This run uses the ASAP7 PDK with modified .lib files. The gates' delay, capacitance and power values were changed, so the results differ from those of the original ASAP7. The other PDK files (.lef, .gds, wire RC) are unchanged.

[config.mk]
export PLATFORM = asap7
export DESIGN_NAME = pedal_mult_arbiter
export DESIGN_NICKNAME = d
export VERILOG_FILES = /design/src/rtl/pedal_mult_arbiter.sv
export SDC_FILE = /design/constraint.sdc
export NUM_CORES = 1
export LEC_CHECK = 0
export BUFFER_PORTS_ARGS = -buffer_cell BUFx2_ASAP7_75t_R
export CAP_MARGIN = 20
export CORE_UTILIZATION = 35
export CORNER = WC
export CTS_BUF_LIST = BUFx8_ASAP7_75t_R BUFx16f_ASAP7_75t_R
export CTS_CLUSTER_SIZE = 10
export DETAILED_ROUTE_END_ITERATION = 10
export REMOVE_ABC_BUFFERS = 1
export SLEW_MARGIN = 25
export SYNTH_ARGS = -nofsm -noshare
export SYNTH_HDL_FRONTEND = slang
export SYNTH_SLANG_ARGS = --single-unit
export WC_NLDM_LIB_FILES = /design/modified/asap7sc7p5t_AO_RVT_SS_nldm_211120.lib /design/modified/asap7sc7p5t_INVBUF_RVT_SS_nldm_220122.lib /design/modified/asap7sc7p5t_OA_RVT_SS_nldm_211120.lib /design/modified/asap7sc7p5t_SIMPLE_RVT_SS_nldm_211120.lib /design/modified/asap7sc7p5t_SEQ_RVT_SS_nldm_220123.lib
[constraint.sdc]
# times in ps, capacitances in fF
create_clock -name CLK -period 1590 [get_ports CLK]
set_input_delay 159 -clock CLK [delete_from_list [all_inputs] [get_ports CLK]]
set_output_delay 159 -clock CLK [all_outputs]
set_load 10 [all_outputs]
[src/rtl/pedal_mult_arbiter.sv]
// Purpose: round-robin share of one signed Q1.15 16x16 multiplier among N_REQ effect blocks.
// Latency: request to Grant 1 cycle minimum; Grant to Result_valid exactly 2 cycles.
// Backpressure: none downstream; requesters hold Req/operands until their Grant pulse.
module pedal_mult_arbiter #(
  parameter int N_REQ = 4,  // 2..4 requesters
  parameter int W     = 16  // operand/result width, Q1.(W-1)
) (
  input  logic               CLK,
  input  logic               RESET,
  input  logic [N_REQ-1:0]   Req,
  input  logic [N_REQ*W-1:0] Op_a,
  input  logic [N_REQ*W-1:0] Op_b,
  output logic [N_REQ-1:0]   Grant,
  output logic [W-1:0]       Result,
  output logic               Result_valid,
  output logic [1:0]         Result_id,
  output logic               Busy
);

  localparam logic [W-1:0] MIN_Q = {1'b1, {(W-1){1'b0}}};
  localparam logic [W-1:0] MAX_Q = {1'b0, {(W-1){1'b1}}};

  // Arbitration state: registered grant pulse, its index, and the priority pointer.
  logic [N_REQ-1:0] grant_q, grant_d;
  logic [1:0]       grant_id_q, grant_id_d;
  logic [1:0]       ptr_q, ptr_d;

  // Arbiter scratch.
  logic [3:0] elig;
  logic [2:0] idx;
  logic       win_vld;
  logic [1:0] win_id;

  // Operand selection for the requester currently holding the grant.
  logic [W-1:0] sel_a, sel_b;

  // Stage 1: captured operands and owner id.
  logic                s1_vld_q;
  logic [1:0]          s1_id_q;
  logic signed [W-1:0] s1_a_q, s1_b_q;

  // Stage 2: scaled product and owner id, held until the next valid result.
  logic         s2_vld_q;
  logic [1:0]   s2_id_q;
  logic [W-1:0] s2_res_q, s2_res_d;

  logic signed [2*W-1:0] prod;
  logic                  sat;
  logic                  prod_unused;

  // Pick the first eligible requester scanning from ptr; the requester being
  // granted this cycle is masked so a held Req re-enters only after its pulse.
  always_comb begin
    elig             = '0;
    elig[N_REQ-1:0]  = Req & ~grant_q;
    win_vld          = 1'b0;
    win_id           = 2'd0;
    idx              = 3'd0;
    for (int off = 0; off < N_REQ; off++) begin
      idx = 3'(ptr_q) + 3'(off);
      if (idx >= 3'(N_REQ)) begin
        idx = idx - 3'(N_REQ);
      end
      if (!win_vld && elig[idx[1:0]]) begin
        win_vld = 1'b1;
        win_id  = idx[1:0];
      end
    end
  end

  // Next grant pulse, its index, and the pointer advance past the winner.
  always_comb begin
    grant_d    = '0;
    grant_id_d = grant_id_q;
    ptr_d      = ptr_q;
    for (int i = 0; i < N_REQ; i++) begin
      grant_d[i] = win_vld && (win_id == 2'(i));
    end
    if (win_vld) begin
      grant_id_d = win_id;
      ptr_d      = (win_id == 2'(N_REQ - 1)) ? 2'd0 : win_id + 2'd1;
    end
  end

  // Route the granted requester's operands toward stage 1.
  always_comb begin
    sel_a = '0;
    sel_b = '0;
    for (int i = 0; i < N_REQ; i++) begin
      if (grant_q[i]) begin
        sel_a = Op_a[i*W +: W];
        sel_b = Op_b[i*W +: W];
      end
    end
  end

  // Full-width signed product; -1.0 * -1.0 is the single unrepresentable case.
  always_comb begin
    prod        = {{W{s1_a_q[W-1]}}, s1_a_q} * {{W{s1_b_q[W-1]}}, s1_b_q};
    sat         = (s1_a_q == MIN_Q) && (s1_b_q == MIN_Q);
    // Arithmetic shift by W-1 keeps bits [2W-2:W-1]; low bits truncate toward -inf.
    s2_res_d    = sat ? MAX_Q : prod[2*W-2:W-1];
    prod_unused = ^{prod[2*W-1], prod[W-2:0]};
  end

  // Arbiter registers; reset clears grants and returns priority to requester 0.
  always_ff @(posedge CLK) begin
    if (RESET) begin
      grant_q    <= '0;
      grant_id_q <= 2'd0;
      ptr_q      <= 2'd0;
    end else begin
      grant_q    <= grant_d;
      grant_id_q <= grant_id_d;
      ptr_q      <= ptr_d;
    end
  end

  // Stage 1 captures operands at the edge that ends the Grant cycle.
  always_ff @(posedge CLK) begin
    if (RESET) begin
      s1_vld_q <= 1'b0;
      s1_id_q  <= 2'd0;
      s1_a_q   <= '0;
      s1_b_q   <= '0;
    end else begin
      s1_vld_q <= |grant_q;
      if (|grant_q) begin
        s1_id_q <= grant_id_q;
        s1_a_q  <= sel_a;
        s1_b_q  <= sel_b;
      end
    end
  end

  // Stage 2 registers the scaled product; result and id hold between valids.
  always_ff @(posedge CLK) begin
    if (RESET) begin
      s2_vld_q <= 1'b0;
      s2_id_q  <= 2'd0;
      s2_res_q <= '0;
    end else begin
      s2_vld_q <= s1_vld_q;
      if (s1_vld_q) begin
        s2_id_q  <= s1_id_q;
        s2_res_q <= s2_res_d;
      end
    end
  end

  assign Grant        = grant_q;
  assign Result       = s2_res_q;
  assign Result_valid = s2_vld_q;
  assign Result_id    = s2_id_q;
  assign Busy         = s1_vld_q | s2_vld_q;

endmodule

[asap7_excerpts/config.mk]
# Excerpt of asap7/config.mk
# The design's config.mk overrides what is set with ?=.
export DONT_USE_CELLS          = *x1p*_ASAP7* *xp*_ASAP7*
export DONT_USE_CELLS          += SDF* ICG*
export PLACE_DENSITY ?= 0.60
export MIN_ROUTING_LAYER       ?= M2
export MIN_CLK_ROUTING_LAYER   ?= M4
export MAX_ROUTING_LAYER       ?= M7
[asap7_excerpts/tech.lef]
# Excerpt of asap7/lef/asap7_tech_1x_201209.lef
LAYER M1
  TYPE ROUTING ;
  DIRECTION VERTICAL ;
  PITCH 0.036 ;
  WIDTH 0.018 ;
END M1
LAYER M2
  TYPE ROUTING ;
  DIRECTION HORIZONTAL ;
  WIDTH 0.018 ;
  PITCH 0.045 0.036 ;
END M2
LAYER M3
  TYPE ROUTING ;
  DIRECTION VERTICAL ;
  PITCH 0.036 ;
  WIDTH 0.018 ;
END M3
LAYER M4
  TYPE ROUTING ;
  DIRECTION HORIZONTAL ;
  PITCH 0.048 ;
  WIDTH 0.024 ;
END M4
LAYER M5
  TYPE ROUTING ;
  DIRECTION VERTICAL ;
  PITCH 0.048 ;
  WIDTH 0.024 ;
END M5
LAYER M6
  TYPE ROUTING ;
  DIRECTION HORIZONTAL ;
  PITCH 0.064 ;
  WIDTH 0.032 ;
END M6
LAYER M7
  TYPE ROUTING ;
  DIRECTION VERTICAL ;
  PITCH 0.064 ;
  WIDTH 0.032 ;
  TYPE ROUTING ;
  DIRECTION VERTICAL ;
END M7
# Excerpt of asap7/lef/asap7sc7p5t_28_R_1x_220121a.lef
SITE asap7sc7p5t
  CLASS CORE ;
  SIZE 0.054 BY 0.270 ;
END asap7sc7p5t
[asap7_excerpts/setRC.tcl]
# Excerpt of asap7/setRC.tcl
# Resistance in kohm and capacitance in fF, per um of wire. Final timing uses extracted values instead.
set_layer_rc -layer M2 -resistance 4.62311E-02 -capacitance 1.84542E-01
set_layer_rc -layer M3 -resistance 3.63251E-02 -capacitance 1.53955E-01
set_layer_rc -layer M4 -resistance 2.03083E-02 -capacitance 1.89434E-01
set_layer_rc -layer M5 -resistance 1.93005E-02 -capacitance 1.71593E-01
set_layer_rc -layer M6 -resistance 1.18619E-02 -capacitance 1.76146E-01
set_layer_rc -layer M7 -resistance 1.25311E-02 -capacitance 1.47030E-01
set_wire_rc -signal -resistance 3.23151E-02 -capacitance 1.73323E-01
set_wire_rc -clock -resistance 5.13971E-02 -capacitance 1.44549E-01
[asap7_excerpts/modified/cells.lib]
/* Modified .lib (not the original ASAP7 values) */
/* An excerpt, not the whole library; the values are the modified ones that the flow read. Cells:
   for some kinds of gate, the type with the most total area after synthesis of run 1. It also
   covers part of the worst setup path after layout of run 1. Some of that path's arcs have their
   delay table, with only the index points near the path's slews and loads. Of an arc's conditions,
   only those that set its delay on the path are kept. The other tables are samples, cut to their
   first index points. All files have the units and conditions of the first. Other cells, attributes
   and tables are omitted. */
/* /design/modified/asap7sc7p5t_AO_RVT_SS_nldm_211120.lib (modified) */
library (asap7sc7p5t_AO_RVT_SS_nldm_211120) {
  delay_model : table_lookup;
  capacitive_load_unit (1,ff);
  leakage_power_unit : "1pW";
  time_unit : "1ps";
  voltage_unit : "1V";
  input_threshold_pct_fall : 50;
  input_threshold_pct_rise : 50;
  nom_voltage : 0.63;
  output_threshold_pct_fall : 50;
  output_threshold_pct_rise : 50;
  slew_lower_threshold_pct_fall : 10;
  slew_lower_threshold_pct_rise : 10;
  slew_upper_threshold_pct_fall : 90;
  slew_upper_threshold_pct_rise : 90;
  lu_table_template (delay_template_7x7_x1) {
    variable_1 : input_net_transition;
    variable_2 : total_output_net_capacitance;
  }
  cell (AO21x1_ASAP7_75t_R) {
    area : 0.08748;
    leakage_power () {
      value : 1196.68;
    }
    pin (Y) {
      direction : output;
      function : "(A1 * A2) + (B)";
      max_capacitance : 46.08;
    }
    pin (A1) {
      direction : input;
      capacitance : 0.550521;
    }
    pin (A2) {
      direction : input;
      capacitance : 0.56523;
    }
    pin (B) {
      direction : input;
      capacitance : 0.566181;
    }
  }
  cell (AO221x1_ASAP7_75t_R) {
    area : 0.1458;
    pin (Y) {
      direction : output;
      function : "(A1 * A2) + (B1 * B2) + (C)";
      max_capacitance : 46.08;
      timing () {
        related_pin : "B1";
        timing_sense : positive_unate;
        timing_type : combinational;
        when : "(A1 * !A2 * B2 * !C)";
        cell_fall (delay_template_7x7_x1) {
          index_1 ("5, 10, 20, 40");
          index_2 ("0.72, 1.44");
          values ( \
            "20.7047, 23.4533", \
            "21.2447, 23.9903", \
            "22.3725, 25.1238", \
            "25.0737, 27.8238" \
          );
        }
      }
    }
    pin (A1) {
      direction : input;
      capacitance : 0.467756;
    }
    pin (A2) {
      direction : input;
      capacitance : 0.432995;
    }
    pin (B1) {
      direction : input;
      capacitance : 0.517512;
    }
    pin (B2) {
      direction : input;
      capacitance : 0.482635;
    }
    pin (C) {
      direction : input;
      capacitance : 0.479248;
    }
  }
}
/* /design/modified/asap7sc7p5t_INVBUF_RVT_SS_nldm_220122.lib (modified) */
library (asap7sc7p5t_INVBUF_RVT_SS_nldm_211120) {
  lu_table_template (delay_template_7x7_x1) {
    variable_1 : input_net_transition;
    variable_2 : total_output_net_capacitance;
  }
  power_lut_template (power_template_7x7_x1) {
    variable_1 : input_transition_time;
    variable_2 : total_output_net_capacitance;
  }
  cell (BUFx2_ASAP7_75t_R) {
    area : 0.0729;
    leakage_power () {
      value : 980.668;
    }
    pin (Y) {
      direction : output;
      function : "A";
      max_capacitance : 92.16;
      timing () {
        related_pin : "A";
        timing_sense : positive_unate;
        timing_type : combinational;
        cell_rise (delay_template_7x7_x1) {
          index_1 ("80, 160");
          index_2 ("11.52, 23.04");
          values ( \
            "63.0858, 91.859", \
            "74.4409, 103.208" \
          );
        }
      }
    }
    pin (A) {
      direction : input;
      capacitance : 0.63819;
    }
  }
  cell (INVx1_ASAP7_75t_R) {
    area : 0.04374;
    leakage_power () {
      value : 473.796;
    }
    pin (Y) {
      direction : output;
      function : "!A";
      max_capacitance : 46.08;
      timing () {
        related_pin : "A";
        timing_sense : negative_unate;
        timing_type : combinational;
        cell_rise (delay_template_7x7_x1) {
          index_1 ("10, 20, 40");
          index_2 ("2.88, 5.76, 11.52, 23.04");
          values ( \
            "20.0391, 34.3985, 63.0927, 120.487", \
            "22.8662, 37.2087, 65.8988, 123.33", \
            "28.7865, 43.1705, 71.7735, 128.996" \
          );
        }
      }
      internal_power () {
        related_pin : "A";
        rise_power (power_template_7x7_x1) {
          index_1 ("5, 10, 20");
          index_2 ("0.72, 1.44, 2.88");
          values ( \
            "0.0920433, 0.0934642, 0.0944743", \
            "0.0894121, 0.0914374, 0.0926281", \
            "0.0863972, 0.0877975, 0.0892896" \
          );
        }
      }
    }
    pin (A) {
      direction : input;
      capacitance : 0.810272;
    }
  }
}
/* /design/modified/asap7sc7p5t_OA_RVT_SS_nldm_211120.lib (modified) */
library (asap7sc7p5t_OA_RVT_SS_nldm_211120) {
  lu_table_template (delay_template_7x7_x1) {
    variable_1 : input_net_transition;
    variable_2 : total_output_net_capacitance;
  }
  cell (OA211x2_ASAP7_75t_R) {
    area : 0.11664;
    leakage_power () {
      value : 2065.14;
    }
    pin (Y) {
      direction : output;
      function : "(A1 * B * C) + (A2 * B * C)";
      max_capacitance : 92.16;
    }
    pin (A1) {
      direction : input;
      capacitance : 0.543022;
    }
    pin (A2) {
      direction : input;
      capacitance : 0.577684;
    }
    pin (B) {
      direction : input;
      capacitance : 0.43793;
    }
    pin (C) {
      direction : input;
      capacitance : 0.450187;
    }
  }
  cell (OA21x2_ASAP7_75t_R) {
    area : 0.10206;
    pin (Y) {
      direction : output;
      function : "(A1 * B) + (A2 * B)";
      max_capacitance : 92.16;
      timing () {
        related_pin : "A2";
        timing_sense : positive_unate;
        timing_type : combinational;
        cell_fall (delay_template_7x7_x1) {
          index_1 ("10, 20, 40");
          index_2 ("1.44, 2.88");
          values ( \
            "34.8857, 39.8093", \
            "37.4299, 42.3582", \
            "43.1978, 48.1013" \
          );
        }
      }
    }
    pin (A1) {
      direction : input;
      capacitance : 0.615606;
    }
    pin (A2) {
      direction : input;
      capacitance : 0.651509;
    }
    pin (B) {
      direction : input;
      capacitance : 0.63793;
    }
  }
}
/* /design/modified/asap7sc7p5t_SIMPLE_RVT_SS_nldm_211120.lib (modified) */
library (asap7sc7p5t_SIMPLE_RVT_SS_nldm_211120) {
  lu_table_template (delay_template_7x7_x1) {
    variable_1 : input_net_transition;
    variable_2 : total_output_net_capacitance;
  }
  power_lut_template (power_template_7x7_x1) {
    variable_1 : input_transition_time;
    variable_2 : total_output_net_capacitance;
  }
  cell (AND2x2_ASAP7_75t_R) {
    area : 0.08748;
    leakage_power () {
      value : 1851.94;
    }
    pin (Y) {
      direction : output;
      function : "(A * B)";
      max_capacitance : 92.16;
    }
    pin (A) {
      direction : input;
      capacitance : 0.563845;
    }
    pin (B) {
      direction : input;
      capacitance : 0.617889;
    }
  }
  cell (AND4x1_ASAP7_75t_R) {
    area : 0.10206;
    pin (Y) {
      direction : output;
      function : "(A * B * C * D)";
      max_capacitance : 46.08;
      timing () {
        related_pin : "A";
        timing_sense : positive_unate;
        timing_type : combinational;
        cell_rise (delay_template_7x7_x1) {
          index_1 ("20, 40, 80, 160");
          index_2 ("1.44, 2.88");
          values ( \
            "46.1212, 56.4495", \
            "51.5101, 61.7356", \
            "60.8591, 71.3318", \
            "74.306, 84.9222" \
          );
        }
      }
    }
    pin (A) {
      direction : input;
      capacitance : 0.696857;
    }
    pin (B) {
      direction : input;
      capacitance : 0.643786;
    }
    pin (C) {
      direction : input;
      capacitance : 0.639209;
    }
    pin (D) {
      direction : input;
      capacitance : 0.663366;
    }
  }
  cell (FAx1_ASAP7_75t_R) {
    area : 0.20412;
    leakage_power () {
      value : 1494.52;
    }
    pin (CON) {
      direction : output;
      function : "(!A * !B) + (!A * !CI) + (!B * !CI)";
      max_capacitance : 46.08;
      internal_power () {
        related_pin : "CI";
        when : "(!A * B)";
        rise_power (power_template_7x7_x1) {
          index_1 ("5, 10");
          index_2 ("0.72, 1.44, 2.88");
          values ( \
            "0.111541, 0.111938, 0.112461", \
            "0.110861, 0.111547, 0.112201" \
          );
        }
      }
    }
    pin (SN) {
      direction : output;
      function : "(A * B * !CI) + (A * !B * CI) + (!A * B * CI) + (!A * !B * !CI)";
      max_capacitance : 46.08;
      timing () {
        related_pin : "B";
        timing_sense : non_unate;
        timing_type : combinational;
        cell_fall (delay_template_7x7_x1) {
          index_1 ("20, 40, 80");
          index_2 ("2.88, 5.76");
          values ( \
            "76.581, 128.553", \
            "79.779, 131.879", \
            "86.8956, 139.031" \
          );
        }
      }
    }
    pin (A) {
      direction : input;
      capacitance : 1.68142;
    }
    pin (B) {
      direction : input;
      capacitance : 1.83977;
    }
    pin (CI) {
      direction : input;
      capacitance : 1.3961;
    }
  }
  cell (NAND2x1_ASAP7_75t_R) {
    area : 0.08748;
    leakage_power () {
      value : 815.92;
    }
    pin (Y) {
      direction : output;
      function : "(!A) + (!B)";
      max_capacitance : 46.08;
      timing () {
        related_pin : "A";
        timing_sense : negative_unate;
        timing_type : combinational;
        cell_rise (delay_template_7x7_x1) {
          index_1 ("5, 10, 20");
          index_2 ("0.72, 1.44");
          values ( \
            "9.35964, 12.3275", \
            "10.3877, 13.381", \
            "12.5998, 15.5749" \
          );
        }
      }
    }
    pin (A) {
      direction : input;
      capacitance : 0.980393;
    }
    pin (B) {
      direction : input;
      capacitance : 0.979911;
    }
  }
  cell (NOR2x1_ASAP7_75t_R) {
    area : 0.08748;
    leakage_power () {
      value : 662.74;
    }
    pin (Y) {
      direction : output;
      function : "(!A * !B)";
      max_capacitance : 46.08;
      timing () {
        related_pin : "B";
        timing_sense : negative_unate;
        timing_type : combinational;
        cell_rise (delay_template_7x7_x1) {
          index_1 ("20, 40, 80");
          index_2 ("1.44, 2.88");
          values ( \
            "19.1224, 27.559", \
            "24.1757, 33.2643", \
            "30.4133, 42.7158" \
          );
        }
      }
      internal_power () {
        related_pin : "B";
        rise_power (power_template_7x7_x1) {
          index_1 ("5, 10, 20");
          index_2 ("0.72, 1.44");
          values ( \
            "0.096694, 0.0981013", \
            "0.0941015, 0.0957895", \
            "0.0920101, 0.0933833" \
          );
        }
      }
    }
    pin (A) {
      direction : input;
      capacitance : 0.874391;
    }
    pin (B) {
      direction : input;
      capacitance : 0.888758;
    }
  }
  cell (OR2x2_ASAP7_75t_R) {
    area : 0.08748;
    leakage_power () {
      value : 956.179;
    }
    pin (Y) {
      direction : output;
      function : "(A) + (B)";
      max_capacitance : 92.16;
      timing () {
        related_pin : "B";
        timing_sense : positive_unate;
        timing_type : combinational;
        cell_rise (delay_template_7x7_x1) {
          index_1 ("20, 40, 80, 160");
          index_2 ("1.44, 2.88, 5.76");
          values ( \
            "20.6992, 24.276, 30.7939", \
            "25.3525, 28.9161, 35.4146", \
            "32.4076, 36.1234, 42.6837", \
            "42.3143, 46.2302, 53.0063" \
          );
        }
      }
    }
    pin (A) {
      direction : input;
      capacitance : 0.629135;
    }
    pin (B) {
      direction : input;
      capacitance : 0.647472;
    }
  }
  cell (XNOR2x2_ASAP7_75t_R) {
    area : 0.16038;
    leakage_power () {
      value : 2525.57;
    }
    pin (Y) {
      direction : output;
      function : "(A * B) + (!A * !B)";
      max_capacitance : 92.16;
      timing () {
        related_pin : "A";
        timing_sense : positive_unate;
        timing_type : combinational;
        when : "B";
        cell_rise (delay_template_7x7_x1) {
          index_1 ("5, 10, 20");
          index_2 ("1.44, 2.88, 5.76");
          values ( \
            "20.3023, 24.0491, 30.5229", \
            "21.1449, 24.893, 31.3674", \
            "22.8055, 26.5468, 33.0232" \
          );
        }
      }
    }
    pin (A) {
      direction : input;
      capacitance : 1.26307;
    }
    pin (B) {
      direction : input;
      capacitance : 1.20231;
    }
  }
}
/* /design/modified/asap7sc7p5t_SEQ_RVT_SS_nldm_220123.lib (modified) */
library (asap7sc7p5t_SEQ_RVT_SS_nldm_220123) {
  lu_table_template (delay_template_7x7) {
    variable_1 : input_net_transition;
    variable_2 : total_output_net_capacitance;
  }
  cell (DFFHQNx1_ASAP7_75t_R) {
    area : 0.2916;
    leakage_power () {
      value : 2801.93;
    }
    pin (QN) {
      direction : output;
      function : "IQN";
      max_capacitance : 46.08;
      timing () {
        related_pin : "CLK";
        timing_sense : non_unate;
        timing_type : rising_edge;
        cell_rise (delay_template_7x7) {
          index_1 ("10, 20");
          index_2 ("5.76, 11.52");
          values ( \
            "92.9285, 124.47", \
            "95.982, 127.517" \
          );
        }
      }
    }
    pin (CLK) {
      direction : input;
      capacitance : 0.424306;
    }
    pin (D) {
      direction : input;
      capacitance : 0.49849;
    }
    ff (IQN,IQNN) {
      clocked_on : "CLK";
      next_state : "!D";
    }
  }
}
The following results are with the modified .lib, not the original.
* Cells and area after synthesis of run 1, for the excerpt's cell types
Instances and area:
- FAx1 | count 227, total area 46.335 µm²
- NOR2x1 | count 247, total area 21.608 µm²
- INVx1 | count 446, total area 19.508 µm²
- DFFHQNx1 | count 62, total area 18.079 µm²
- OA211x2 | count 114, total area 13.297 µm²
- XNOR2x2 | count 64, total area 10.264 µm²
- BUFx2 | count 107, total area 7.800 µm²
- OR2x2 | count 80, total area 6.998 µm²
- NAND2x1 | count 62, total area 5.424 µm²
- AO21x1 | count 51, total area 4.461 µm²
- OA21x2 | count 34, total area 3.470 µm²
- AND2x2 | count 39, total area 3.412 µm²
- AO221x1 | count 9, total area 1.312 µm²
- AND4x1 | count 9, total area 0.919 µm²
- types not in the excerpt (24) | count 220, total area 28.562 µm²
- total | count 1771, total area 191.450 µm²

* Worst setup path after layout of run 1, arc by arc
With extracted wires. A load is pins plus wire; the timer also models wire resistance, so a delay can differ from the table's value at that load.
Start of the path: path type reg2reg, launch clock arrival 64.2 ps
Arc by arc:
- DFFHQNx1 | timing arc CLK -> QN, edges rise -> rise, input wire delay 0.0 ps, input slew 19.2 ps, fanout 7, load capacitance 6.58 fF, arc delay 100.0 ps, arrival at the output 164.1 ps
- BUFx2 | timing arc A -> Y, edges rise -> rise, input wire delay 0.8 ps, input slew 92.6 ps, fanout 19, load capacitance 19.07 fF, arc delay 80.9 ps, arrival at the output 245.8 ps
- NOR2x1 | timing arc A -> Y, edges rise -> fall, input wire delay 3.0 ps, input slew 118.2 ps, fanout 1, load capacitance 1.51 fF, arc delay 42.0 ps, arrival at the output 290.7 ps
- FAx1 | timing arc CI -> SN, edges fall -> fall, input wire delay 0.2 ps, input slew 41.3 ps, fanout 6, load capacitance 5.44 fF, arc delay 124.2 ps, arrival at the output 415.1 ps
- OR3x1 | timing arc C -> Y, edges fall -> fall, input wire delay 0.4 ps, input slew 111.6 ps, fanout 3, load capacitance 2.21 fF, arc delay 46.8 ps, arrival at the output 462.4 ps
- NOR2x1 | timing arc B -> Y, edges fall -> rise, input wire delay 0.2 ps, input slew 24.8 ps, fanout 1, load capacitance 1.90 fF, arc delay 23.0 ps, arrival at the output 485.6 ps
- FAx1 | timing arc B -> SN, edges rise -> fall, input wire delay 0.1 ps, input slew 32.6 ps, fanout 4, load capacitance 3.12 fF, arc delay 81.6 ps, arrival at the output 567.3 ps
- BUFx2 | timing arc A -> Y, edges fall -> fall, input wire delay 0.4 ps, input slew 90.8 ps, fanout 4, load capacitance 3.29 fF, arc delay 46.1 ps, arrival at the output 613.7 ps
- BUFx2 | timing arc A -> Y, edges fall -> fall, input wire delay 0.4 ps, input slew 21.1 ps, fanout 4, load capacitance 3.49 fF, arc delay 30.8 ps, arrival at the output 645.0 ps
- INVx1 | timing arc A -> Y, edges fall -> rise, input wire delay 0.3 ps, input slew 19.9 ps, fanout 7, load capacitance 5.79 fF, arc delay 37.1 ps, arrival at the output 682.4 ps
- AND4x1 | timing arc A -> Y, edges rise -> rise, input wire delay 0.4 ps, input slew 70.0 ps, fanout 3, load capacitance 2.09 fF, arc delay 63.1 ps, arrival at the output 746.0 ps
- OR2x2 | timing arc B -> Y, edges rise -> rise, input wire delay 0.2 ps, input slew 40.8 ps, fanout 1, load capacitance 1.50 fF, arc delay 25.6 ps, arrival at the output 771.8 ps
- FAx1 | timing arc CI -> SN, edges rise -> fall, input wire delay 0.1 ps, input slew 12.0 ps, fanout 6, load capacitance 5.15 fF, arc delay 114.3 ps, arrival at the output 886.2 ps
- OR4x1 | timing arc C -> Y, edges fall -> fall, input wire delay 0.3 ps, input slew 116.7 ps, fanout 1, load capacitance 1.00 fF, arc delay 50.3 ps, arrival at the output 936.8 ps
- OR3x1 | timing arc C -> Y, edges fall -> fall, input wire delay 0.1 ps, input slew 18.8 ps, fanout 1, load capacitance 0.60 fF, arc delay 30.2 ps, arrival at the output 967.2 ps
- AND5x1 | timing arc C -> Y, edges fall -> fall, input wire delay 0.0 ps, input slew 11.7 ps, fanout 1, load capacitance 0.62 fF, arc delay 31.3 ps, arrival at the output 998.5 ps
- AO221x1 | timing arc B1 -> Y, edges fall -> fall, input wire delay 0.0 ps, input slew 12.3 ps, fanout 2, load capacitance 1.28 fF, arc delay 23.5 ps, arrival at the output 1022.0 ps
- OA211x2 | timing arc B -> Y, edges fall -> fall, input wire delay 0.3 ps, input slew 13.4 ps, fanout 1, load capacitance 0.90 fF, arc delay 49.4 ps, arrival at the output 1071.7 ps
- OR3x1 | timing arc A -> Y, edges fall -> fall, input wire delay 0.1 ps, input slew 19.8 ps, fanout 3, load capacitance 3.25 fF, arc delay 39.7 ps, arrival at the output 1111.5 ps
- OA21x2 | timing arc A1 -> Y, edges fall -> fall, input wire delay 0.7 ps, input slew 30.2 ps, fanout 6, load capacitance 5.58 fF, arc delay 51.5 ps, arrival at the output 1163.6 ps
- OA21x2 | timing arc A2 -> Y, edges fall -> fall, input wire delay 0.9 ps, input slew 36.6 ps, fanout 2, load capacitance 1.89 fF, arc delay 43.7 ps, arrival at the output 1208.2 ps
- OA211x2 | timing arc A1 -> Y, edges fall -> fall, input wire delay 0.1 ps, input slew 18.9 ps, fanout 1, load capacitance 0.95 fF, arc delay 46.4 ps, arrival at the output 1254.7 ps
- AOI211x1 | timing arc B -> Y, edges fall -> rise, input wire delay 0.1 ps, input slew 20.0 ps, fanout 1, load capacitance 0.53 fF, arc delay 10.5 ps, arrival at the output 1265.3 ps
End of the path: arrival time 1265.3 ps, data required time 1637.0 ps, path slack 371.7 ps

The following results are with the modified .lib, not the original.
==> results of run 1 <==
[worst max-delay path, delay by kind of cell, from the launching register on]
family	cells	cell delay (ps)
flops	1	100
fa+ha+maj	3	320
compound gates	6	225
simple gates	9	352
buf+inv	4	195
[through the flow]
step	cell area [um2]	hold WS, ps	instances	utilization [%]
floorplan	183	60.3	1659	-
global placement	202	62.8	2025	37.4
detailed placement	203	63.5	2029	37.4
CTS	205	63.8	2045	37.9
global route	206	66.2	2049	38.0
finish	206	63.8	2049	38.0
[routing by layer]
metal	track usage, %	vias up
M7	0	-
M6	0	0
M5	1.26	0
M4	2.71	82
M3	16.1	834
M2	19.8	7983
M1	-	5121
[cells in the mapped netlist]
cell type	n	area share, %
OR3x1	28	1.3
NOR2x1	247	11
OAI21x1	7	0.43
OA31x2	4	0.46
OA22x2	1	0.076
OA21x2	34	1.8
XNOR2x2	64	5.4
AO21x2	1	0.053
BUFx2	107	4.1
DFFHQNx1	62	9.4
AO211x2	3	0.37
OR2x2	80	3.7
XOR2x2	46	3.9
NAND3x1	2	0.17
AOI221x1	7	0.75
AND5x1	6	0.37
AO21x1	51	2.3
MAJx2	34	2.3
AOI21x1	8	0.49
AO22x1	3	0.21
NOR3x1	3	0.25
FAx1	227	24
OAI22x1	1	0.076
AOI22x1	3	0.23
BUFx6f	1	0.076
NOR2x2	1	0.076
BUFx3	4	0.18
AOI211x1	7	0.64
AND3x1	19	0.87
AND2x2	39	1.8
INVx1	446	10
OA211x2	114	6.9
AND4x1	9	0.48
OR4x1	24	1.3
OR5x1	5	0.30
NAND2x1	62	2.8
AO221x1	9	0.69
AO32x1	2	0.12
[registers in the layout (all words and copies together), names as in the netlist, 2 cells and up]
register and count:
Result_id 2, s1_a_q 16, Grant 4, Result 16, s1_id_q 2, s1_b_q 16, grant_id_q 2, ptr_q 2
[kinds of logic (layout without fill, tap and decap cells)]
| kind of cell | Yosys count | count (layout) | share of synthesized area [%] |
|---|---|---|---|
| flip-flops | 62 | 62 | 9.44 |
| buffers and inverters | 558 | 664 | 14.5 |
| adder cells (fa/ha/maj) | 261 | 261 | 26.5 |
| XOR/XNOR | 110 | 110 | 9.21 |
| AO/OA/AOI/OAI | 255 | 255 | 15.7 |
| AND/OR/NAND/NOR | 525 | 525 | 24.6 |
[path summary, 6_finish.rpt]
path / start / to / slack, ps
setup / recovery: s1_b_q[2]$_SDFFE_PP0P_ / Result[14]$_SDFFE_PP0P_ / 372
setup reg to reg: s1_b_q[2]$_SDFFE_PP0P_ / Result[14]$_SDFFE_PP0P_ / 372
hold reg to reg: grant_id_q[0]$_SDFFE_PP0P_ / grant_id_q[0]$_SDFFE_PP0P_ / 64
hold / removal: grant_id_q[0]$_SDFFE_PP0P_ / grant_id_q[0]$_SDFFE_PP0P_ / 64
[power by group through the flow]
stage	Combinational (mW)	Clock, mW	Sequential (mW)
3_3_place_gp	0.699	0	0.0561
4_1_cts	0.708	0.0301	0.0546
6_report	0.705	0.0291	0.0534
2_1_floorplan	0.593	0	0.0901
5_1_grt	0.744	0.0315	0.0546
3_5_place_dp	0.707	0	0.0553
[area by class of cell]
class                   instances  area (um2)
clock inverters                 6       0.467
flip-flops and latches         62        18.1
multi-input cells            1151         146
clock buffers                  10        1.90
well taps                     172        5.02
fillers                      2719         336
inverters                     446        19.5
repair buffers                202        15.0
==> metrics, run 1 <==
outcome=finished clean; die height=25.4 um; Seq/Total Area, Yosys=9.44%; routed wire length=4.25 mm; number of global-route vias before repair=13600; Clk Latency, worst-skew pair=64 ps; hold_buf cts=0; wl on M2=1.66 mm; largest net degree at the start of global routing=45; Worst Path Max Fanout=19; Max-Cap Viols=0; first-pass GRT wire length=6.88 mm; Reg power frac=6.8%; clock period minus worst slack=1218 ps; P_sw=0.491 mW; Peak VDD IR=1.46 mV; fraction of layout cells with a size suffix above 1=34.3%; Slew @ Worst Pin=232 ps; Via Count=14000; M3 wire len=2.05 mm; FMAX=821 MHz; routed len/inst=2.08 um; CTS tree=built; ANT cells=0; Setup-failing EPs final=0; io pins=158; GRT Total Usage=8.18%; R2R depth=22; CP Launch Type=flip-flop; Yosys cell types=38; Die X=25.4 um; RSZ-0062 raised after global routing=false; Setup TNS=0 ps; DR vias/cell=6.84; critical path's largest stage delay=124 ps; Syn Area/Cell=0.108 um2; RePlAce Congestion=0.594; HP Class=flip-flop to flip-flop; Pint=0.295 mW; clock share of power=3.7%; Slew Limit Fails=0; Pleak=1600 nW; Worst Hold Path Cells=1; CTS resizes=0; DRT Pass-1 Iters=4; setup bufs post-CTS=0; Starting DRT DRC Count=364; worst path cell trace=BUFx2 > NOR2x1 > FAx1 > OR3x1 > NOR2x1 > FAx1 > BUFx2 > BUFx2 > INVx1 > AND4x1 > OR2x2 > FAx1 > OR4x1 > OR3x1 > AND5x1 > AO221x1 > OA211x2 > OR3x1 > OA21x2 > OA21x2 > OA211x2 > AOI211x1; power per cell area=3830 nW/um2; Net Sw Frac=62.4%; final hold viol count=0; # port buffers=157; CTS root buf=BUFx8; post-synthesis cell area=191 um2; Cells after Synth=1771; number of CTS-inserted buffers=9; area delta synth->final=7.38%; top layer in use=M5; Worst path slowest cell=FAx1; Final Worst Setup Slack=372 ps; Nets=2233; Ys Warns=1; Gate power share=89.5%; Core ar.=542 um2; Initial Utilization=35.3%; hpwl dp=3.49 mm; period utilization=76.6%; Worst Path Arrival=1265 ps; Setup Skew=4.43 ps; DRC=0; Worst EP required=1637 ps; clk sink count=62; number of H-tree levels=3; Slew HR=27.5%; Critical Path End Type=flip-flop; Power Total=0.787 mW; most frequent cells in the layout=INVx1 (445), NOR2x1 (247), FAx1 (227); GR Overflow Total=0; Die Area=645 um2; row cnt=86; #FFs+latches synth=62; Clock Tree Buf Depth=2; pre-CTS WS=325 ps; commonest non-fill, non-tap cell in the layout=INVx1; WL M4=464 um; critical path class=flip-flop to flip-flop; Final ANT Viol Nets=0; Reg clk slew, reported paths=19 ps
(Power assumes the default switching activity.)
==> inputs of run 2 (changes only) <==
Settings changed: ABC_AREA set to 1.
Clock period 1590 ps to 1019 ps, I/O delays scaled along.
The following results are with the modified .lib, not the original.
==> run 2 against run 1 <==
Compared with the run above: die area shrank 1.3%; register-to-register slack lost 240 ps; setup slack lost 240 ps; first-iteration DRC count shrank 15%; clock power grew 27%; non-clock buffer count shrank 2; sequential power grew 91%; area after synthesis shrank 1.4%; utilization grew 0.25 points; total power grew 54%; largest cell class unchanged; largest power group unchanged.
==> metrics, run 2 <==
CTS resizes=0 (unchanged); Fill cells=2771 (+1.9%); largest net degree at the start of global routing=37 (-18%); Nets=2255 (+0.99%); row cnt=85 (-1.2%); period utilization=87.5% (+11 points); Sequential Area=18.1 um2 (-0.16%); number of H-tree levels=3 (unchanged); Setup-failing EPs final=0 (unchanged); Worst R2R End=Result[11]$_SDFFE_PP0P_; Reg clk slew, reported paths=18 ps (-2 ps); DR vias/cell=6.64 (-2.9%); reg2reg start=s1_b_q[6]$_SDFFE_PP0P_; Final ANT Viol Nets=0 (unchanged); Worst Path Max Fanout=17 (-2); wl on M2=1.65 mm (-0.60%); DRC=0 (unchanged); R2R setup slack=127 ps (-245 ps); io pins=158 (unchanged); number of CTS-inserted buffers=9 (unchanged); footprint of the multi-input gates=143 um2 (-1.8%); routed len/inst=2.06 um (-0.87%); CTS tree=built; fraction of registers with async set or reset after synthesis=0% (unchanged); Yosys cell types=41 (+7.9%); post-synthesis cell area=189 um2 (-1.4%); routed wire length=4.26 mm (about the same); clock period minus worst slack=892 ps (-326 ps); DRT Pass-1 Iters=4 (unchanged); Crit. Startpoint=s1_b_q[6]$_SDFFE_PP0P_; Worst EP required=1064 ps (-573 ps); Initial Utilization=35.5% (+0.15 points); post-synth top area cell=FAx1; Die X=25.2 um (-0.66%); first-pass GRT wire length=6.87 mm (-0.17%); capture point of the worst path=Result[11]$_SDFFE_PP0P_; Cells after Synth=1772 (+0.056%); CP Launch Type=flip-flop; clk sink count=62 (unchanged); Slew Limit Fails=0 (unchanged); Setup Skew=3.58 ps (-0.851 ps); fraction of layout cells with a size suffix above 1=26.0% (-8.2 points); Max-Cap Viols=0 (unchanged); Slew HR=28.9% (+1.3 points); FMAX=1120 MHz (+37%); ys flop type=DFFHQNx1; Syn Area/Cell=0.106 um2 (-1.5%); die height=25.2 um (-0.66%); hold_buf cts=0 (unchanged); hpwl dp=3.72 mm (+6.7%); GRT Total Usage=8.27% (+0.091 points); most frequent cell after synthesis=INVx1; critical path class=flip-flop to flip-flop; R2R depth=22 (unchanged); Clock Tree Buf Depth=2 (unchanged); # port buffers=157 (unchanged); HP Class=flip-flop to flip-flop; top cells by count, synth=INVx1 (451), NOR2x1 (283), FAx1 (227); M3 wire len=2.02 mm (-1.3%); Die Area=636 um2 (-1.3%); Post-Layout Cell Count=2068 (+0.93%); ANT cells=0 (unchanged); #FFs+latches synth=62 (unchanged); Synth top area share=24.6% (+0.35 points); GR Overflow Total=0 (unchanged); Critical Path End Type=flip-flop; setup bufs post-CTS=0 (unchanged); Pleak=1600 nW (-0.30%); Peak VDD IR=2.04 mV (+39%); area delta synth->final=7.64%; number of global-route vias before repair=13400 (-1.6%); most frequent cells in the layout=INVx1 (454), NOR2x1 (283), FAx1 (227); Ys Warns=1 (unchanged); outcome=finished clean; synth top area cells=FAx1 (25%), NOR2x1 (13%), INVx1 (10%), DFFHQNx1 (9.6%), AO21x1 (7.3%); Slew @ Worst Pin=228 ps (-4.27 ps); power per cell area=5970 nW/um2 (+56%); final hold viol count=0 (unchanged); Starting DRT DRC Count=310 (-15%); RSZ-0062 raised after global routing=false; CTS root buf=BUFx8; commonest non-fill, non-tap cell in the layout=INVx1; Core ar.=532 um2 (-1.8%); WL M4=536 um (+16%); Via Count=13700 (-2.0%); Seq/Total Area, Yosys=9.58% (+0.14 points); Worst Path Arrival=937 ps (-328 ps); RePlAce Congestion=0.599 (+0.93%); Setup TNS=0 ps (unchanged); placed instance count=2053 (+1.2%); Clk Latency, worst-skew pair=61 ps (-3 ps)
[run 2: kinds of logic (layout without fill, tap and decap cells)]
family                   after synthesis  in the layout  synth area share [%]
AO/OA/AOI/OAI                        344            344                  19.4
XOR/XNOR                              99             99                  8.44
adder cells (fa/ha/maj)              232            232                  24.9
buffers and inverters                553            679                  14.7
flip-flops                            62             62                  9.58
AND/OR/NAND/NOR                      482            482                  23.0
[run 2: layout make-up]
type | instances | share of cell area (%)
Multi-Input combinational cell | 1157 | 70.4
Inverter | 464 | 10.1
Sequential cell | 62 | 8.91
Timing Repair Buffer | 200 | 7.24
Tap cell | 170 | 2.44
Clock buffer | 9 | 0.775
Clock inverter | 6 | 0.158
[run 2: per-layer routing]
layer | global-route usage (%) | part of all wire (%) | vias to the layer above
M1 | - | - | 5088
M2 | 20.3 | 39 | 7687
M3 | 16.1 | 47 | 889
M4 | 3.13 | 13 | 65
M5 | 0.687 | 0.96 | 4
M6 | 0 | 0.12 | 0
M7 | 0 | 0 | -
[run 2: stage by stage]
step	area, um2	setup slack (ps)	total power [mW]	hold WS (ps)	utilization (%)
finish	203	127	1.21	53.9	38.2
global placement	201	142	1.17	56.1	37.9
detailed placement	201	130	1.18	56.8	37.9
CTS	203	133	1.22	54.7	38.2
global route	203	96.2	1.28	55.9	38.2
floorplan	182	75.5	1.06	54.4	-
[run 2: critical path, stage by stage (launching register included)]
cell and delay, ps:
DFFHQNx1 157, NOR2x1 62, FAx1 47, INVx1 20, FAx1 42, INVx1 20, FAx1 41, INVx1 20
FAx1 45, INVx1 22, FAx1 41, INVx1 21, FAx1 56, NOR2x1 33, NOR2x1 26, AND3x1 47
AND2x2 36, AND3x1 33, AO21x1 22, AO21x2 25, AOI21x1 10, OA21x2 34, AOI21x1 8
[run 2: worst min-delay path by stage]
stage	startpoint	depth (start not counted)	to	slack, ps
finish	s1_id_q[1]$_SDFFE_PP0P_	1	Result_id[1]$_SDFFE_PP0P_	54
global route	s1_id_q[0]$_SDFFE_PP0P_	1	Result_id[0]$_SDFFE_PP0P_	56
CTS	s1_id_q[0]$_SDFFE_PP0P_	1	Result_id[0]$_SDFFE_PP0P_	55
detailed placement	s1_id_q[0]$_SDFFE_PP0P_	1	Result_id[0]$_SDFFE_PP0P_	57
global placement	s1_id_q[0]$_SDFFE_PP0P_	1	Result_id[0]$_SDFFE_PP0P_	56
floorplan	s1_id_q[0]$_SDFFE_PP0P_	1	Result_id[0]$_SDFFE_PP0P_	54
[run 2: where the power goes]
| group | switching [mW] | internal [mW] |
|---|---|---|
| clock network | 0.0232 | 0.0137 |
| registers | 0.0406 | 0.0608 |
| logic | 0.705 | 0.367 |
| total | 0.769 | 0.442 |
==> inputs of run 3 (changes only) <==
Settings changed: PLACE_DENSITY set to 0.57.
The following results are with the modified .lib, not the original.
==> run 3 against run 2 <==
Compared with the run above: sequential power is essentially flat; cell count about the same; first-iteration DRC count increased by 0.65%; global-route usage increased by 0.15 points; register-to-register slack better by 5 ps; worst hold slack better by 1.9 ps; non-clock buffer count did not move; largest power group unchanged; clock power increased by 32%.
==> metrics, run 3 (synthesis gave the netlist of run 2 again) <==
R2R depth=22 (unchanged); Slew HR=35.2% (+6.4 points); routed wire length=4.29 mm (+0.85%); critical path class=flip-flop to flip-flop; final hold viol count=0 (unchanged); Post-Layout Cell Count=2069 (+0.048%); # port buffers=157 (unchanged); Worst EP required=1066 ps (about the same); Reg clk slew, reported paths=21 ps (+4 ps); number of global-route vias before repair=13500 (+0.68%); Slew Limit Fails=0 (unchanged); placed instance count=2053 (unchanged); Clk Latency, worst-skew pair=63 ps (+2 ps); GR Overflow Total=0 (unchanged); Max-Cap Viols=0 (unchanged); largest net degree at the start of global routing=37 (unchanged); Fill cells=2745 (-0.94%); Die Area=636 um2 (unchanged); Via Count=13700 (-0.095%); Worst Path Arrival=934 ps (-4 ps); DRC=0 (unchanged); HP Class=flip-flop to flip-flop; Final Worst Setup Slack=132 ps (+5.19 ps); reg2reg start=s1_b_q[11]$_SDFFE_PP0P_; Initial Utilization=35.5% (unchanged); DR vias/cell=6.63 (-0.14%); Core ar.=532 um2 (unchanged); worst path cell trace=BUFx3 > NOR2x1 > FAx1 > INVx1 > FAx1 > INVx1 > FAx1 > INVx1 > FAx1 > INVx1 > FAx1 > INVx1 > FAx1 > XOR2x2 > AND2x2 > AND2x2 > AND3x1 > AO21x1 > AO21x2 > AOI21x1 > OA21x2 > AOI21x1; hpwl dp=3.76 mm (+1.0%); Peak VDD IR=1.83 mV (-10%); hold_sp=s1_id_q[1]$_SDFFE_PP0P_; WHS=55.8 ps (+1.93 ps); routed len/inst=2.07 um (+0.80%); RSZ-0062 raised after global routing=false; Clock Tree Buf Depth=2 (unchanged); number of CTS-inserted buffers=9 (unchanged); row cnt=85 (unchanged); first-pass GRT wire length=7.00 mm (+1.9%); pre-CTS WS=130 ps (-0.301 ps); WL M4=547 um (+2.1%); Pleak=1610 nW (+0.69%); period utilization=87.0% (-0.51 points); critical path's largest stage delay=145 ps (-12 ps); Power Total=1.22 mW (+0.95%); Final ANT Viol Nets=0 (unchanged); Worst R2R End=Result[9]$_SDFFE_PP0P_; hold_buf cts=0 (unchanged); CTS root buf=BUFx8; Slew @ Worst Pin=207 ps (-20.3 ps); die height=25.2 um (unchanged); Starting DRT DRC Count=312 (+0.65%); setup bufs post-CTS=0 (unchanged); outcome=finished clean; io pins=158 (unchanged); ANT cells=0 (unchanged); CP most frequent cell=FAx1; fraction of layout cells with a size suffix above 1=26.2% (+0.14 points); GRT Total Usage=8.42% (+0.15 points); CP Launch Type=flip-flop; Worst path slowest cell=DFFHQNx1; clk sink count=62 (unchanged); clock period minus worst slack=887 ps (-5.19 ps); M3 wire len=2.00 mm (-0.74%); wl on M2=1.69 mm (+2.1%); commonest non-fill, non-tap cell in the layout=INVx1; Setup Skew=4.40 ps (+0.826 ps); Worst Hold Path Cells=1 (unchanged); R2R setup slack=132 ps (+5 ps); Setup TNS=0 ps (unchanged); Nets=2255 (unchanged); Worst Path Max Fanout=12 (-5); Worst Hold Path EP=Result_id[1]$_SDFFE_PP0P_; power per cell area=6000 nW/um2 (+0.51%); FMAX=1130 MHz (+0.59%); number of H-tree levels=3 (unchanged); Setup-failing EPs final=0 (unchanged); DRT Pass-1 Iters=4 (unchanged); area delta synth->final=8.11%; Die X=25.2 um (unchanged); Critical Path End Type=flip-flop; most frequent cells in the layout=INVx1 (452), NOR2x1 (283), FAx1 (227); RePlAce Congestion=0.586 (-2.2%); CTS tree=built; CTS resizes=0 (unchanged)
[run 3: cell count changes in the layout (fill, tap and decap cells not counted)]
cell / change
INVx1: -2
BUFx3: +3
BUFx2: -2
INVx2: -1
BUFx16f: +3
INVx3: +1
BUFx5: -1
[run 3: worst max path at each step]
stage / cells past startpoint / from / slack (ps) / to
after global routing: 23 / s1_a_q[14]$_SDFFE_PP0P_ / 97 / Result[15]$_SDFFE_PP0P_
after CTS: 24 / s1_b_q[11]$_SDFFE_PP0P_ / 132 / Result[15]$_SDFFE_PP0P_
after global placement: 24 / s1_b_q[11]$_SDFFE_PP0P_ / 133 / Result[15]$_SDFFE_PP0P_
after detailed placement: 24 / s1_b_q[11]$_SDFFE_PP0P_ / 130 / Result[15]$_SDFFE_PP0P_
final: 22 / s1_b_q[11]$_SDFFE_PP0P_ / 132 / Result[9]$_SDFFE_PP0P_
after floorplan: 23 / s1_a_q[15]$_SDFFE_PP0P_ / 76 / Result[15]$_SDFFE_PP0P_
[run 3: final cells by class]
type / count / area [um2] / area share [%]
Timing Repair Buffer: 200 / 14.7 / 7.21
Inverter: 464 / 20.5 / 10.0
Multi-Input combinational cell: 1157 / 143 / 70.1
Sequential cell: 62 / 18.1 / 8.87
Clock inverter: 4 / 0.248 / 0.121
Clock buffer: 12 / 2.54 / 1.24
Tap cell: 170 / 4.96 / 2.43
[run 3: per-layer routing]
metal,GRT usage (%),vias to the layer above,part of all wire [%]
M1,-,5083,-
M2,20.9,7697,39
M3,16.1,877,47
M4,3.31,63,13
M5,0.794,0,1.1
M6,0,0,0
M7,0,-,0
[run 3: worst max-delay path, delay by kind of cell, from the launching register on]
family	cells	cell delay, ps
DFF	1	145
and+or+nand+nor	4	119
adders and majority gates	6	289
buffers and inverters	6	164
AOI/OAI and AO/OA	5	101
xor gates and xnor gates	1	48
[run 3: through the flow]
step           cell area, um2  utilization, %
2_1_floorplan             182               -
3_3_place_gp              201            37.9
3_5_place_dp              201            37.9
4_1_cts                   204            38.4
5_1_grt                   204            38.4
6_report                  204            38.4
[run 3: power by group]
group | switching (mW) | internal [mW] | leakage (nW) | total, mW
logic | 0.702 | 0.367 | 1430 | 1.07
registers | 0.0434 | 0.0608 | 153 | 0.104
clock network | 0.0265 | 0.0220 | 28.6 | 0.0486
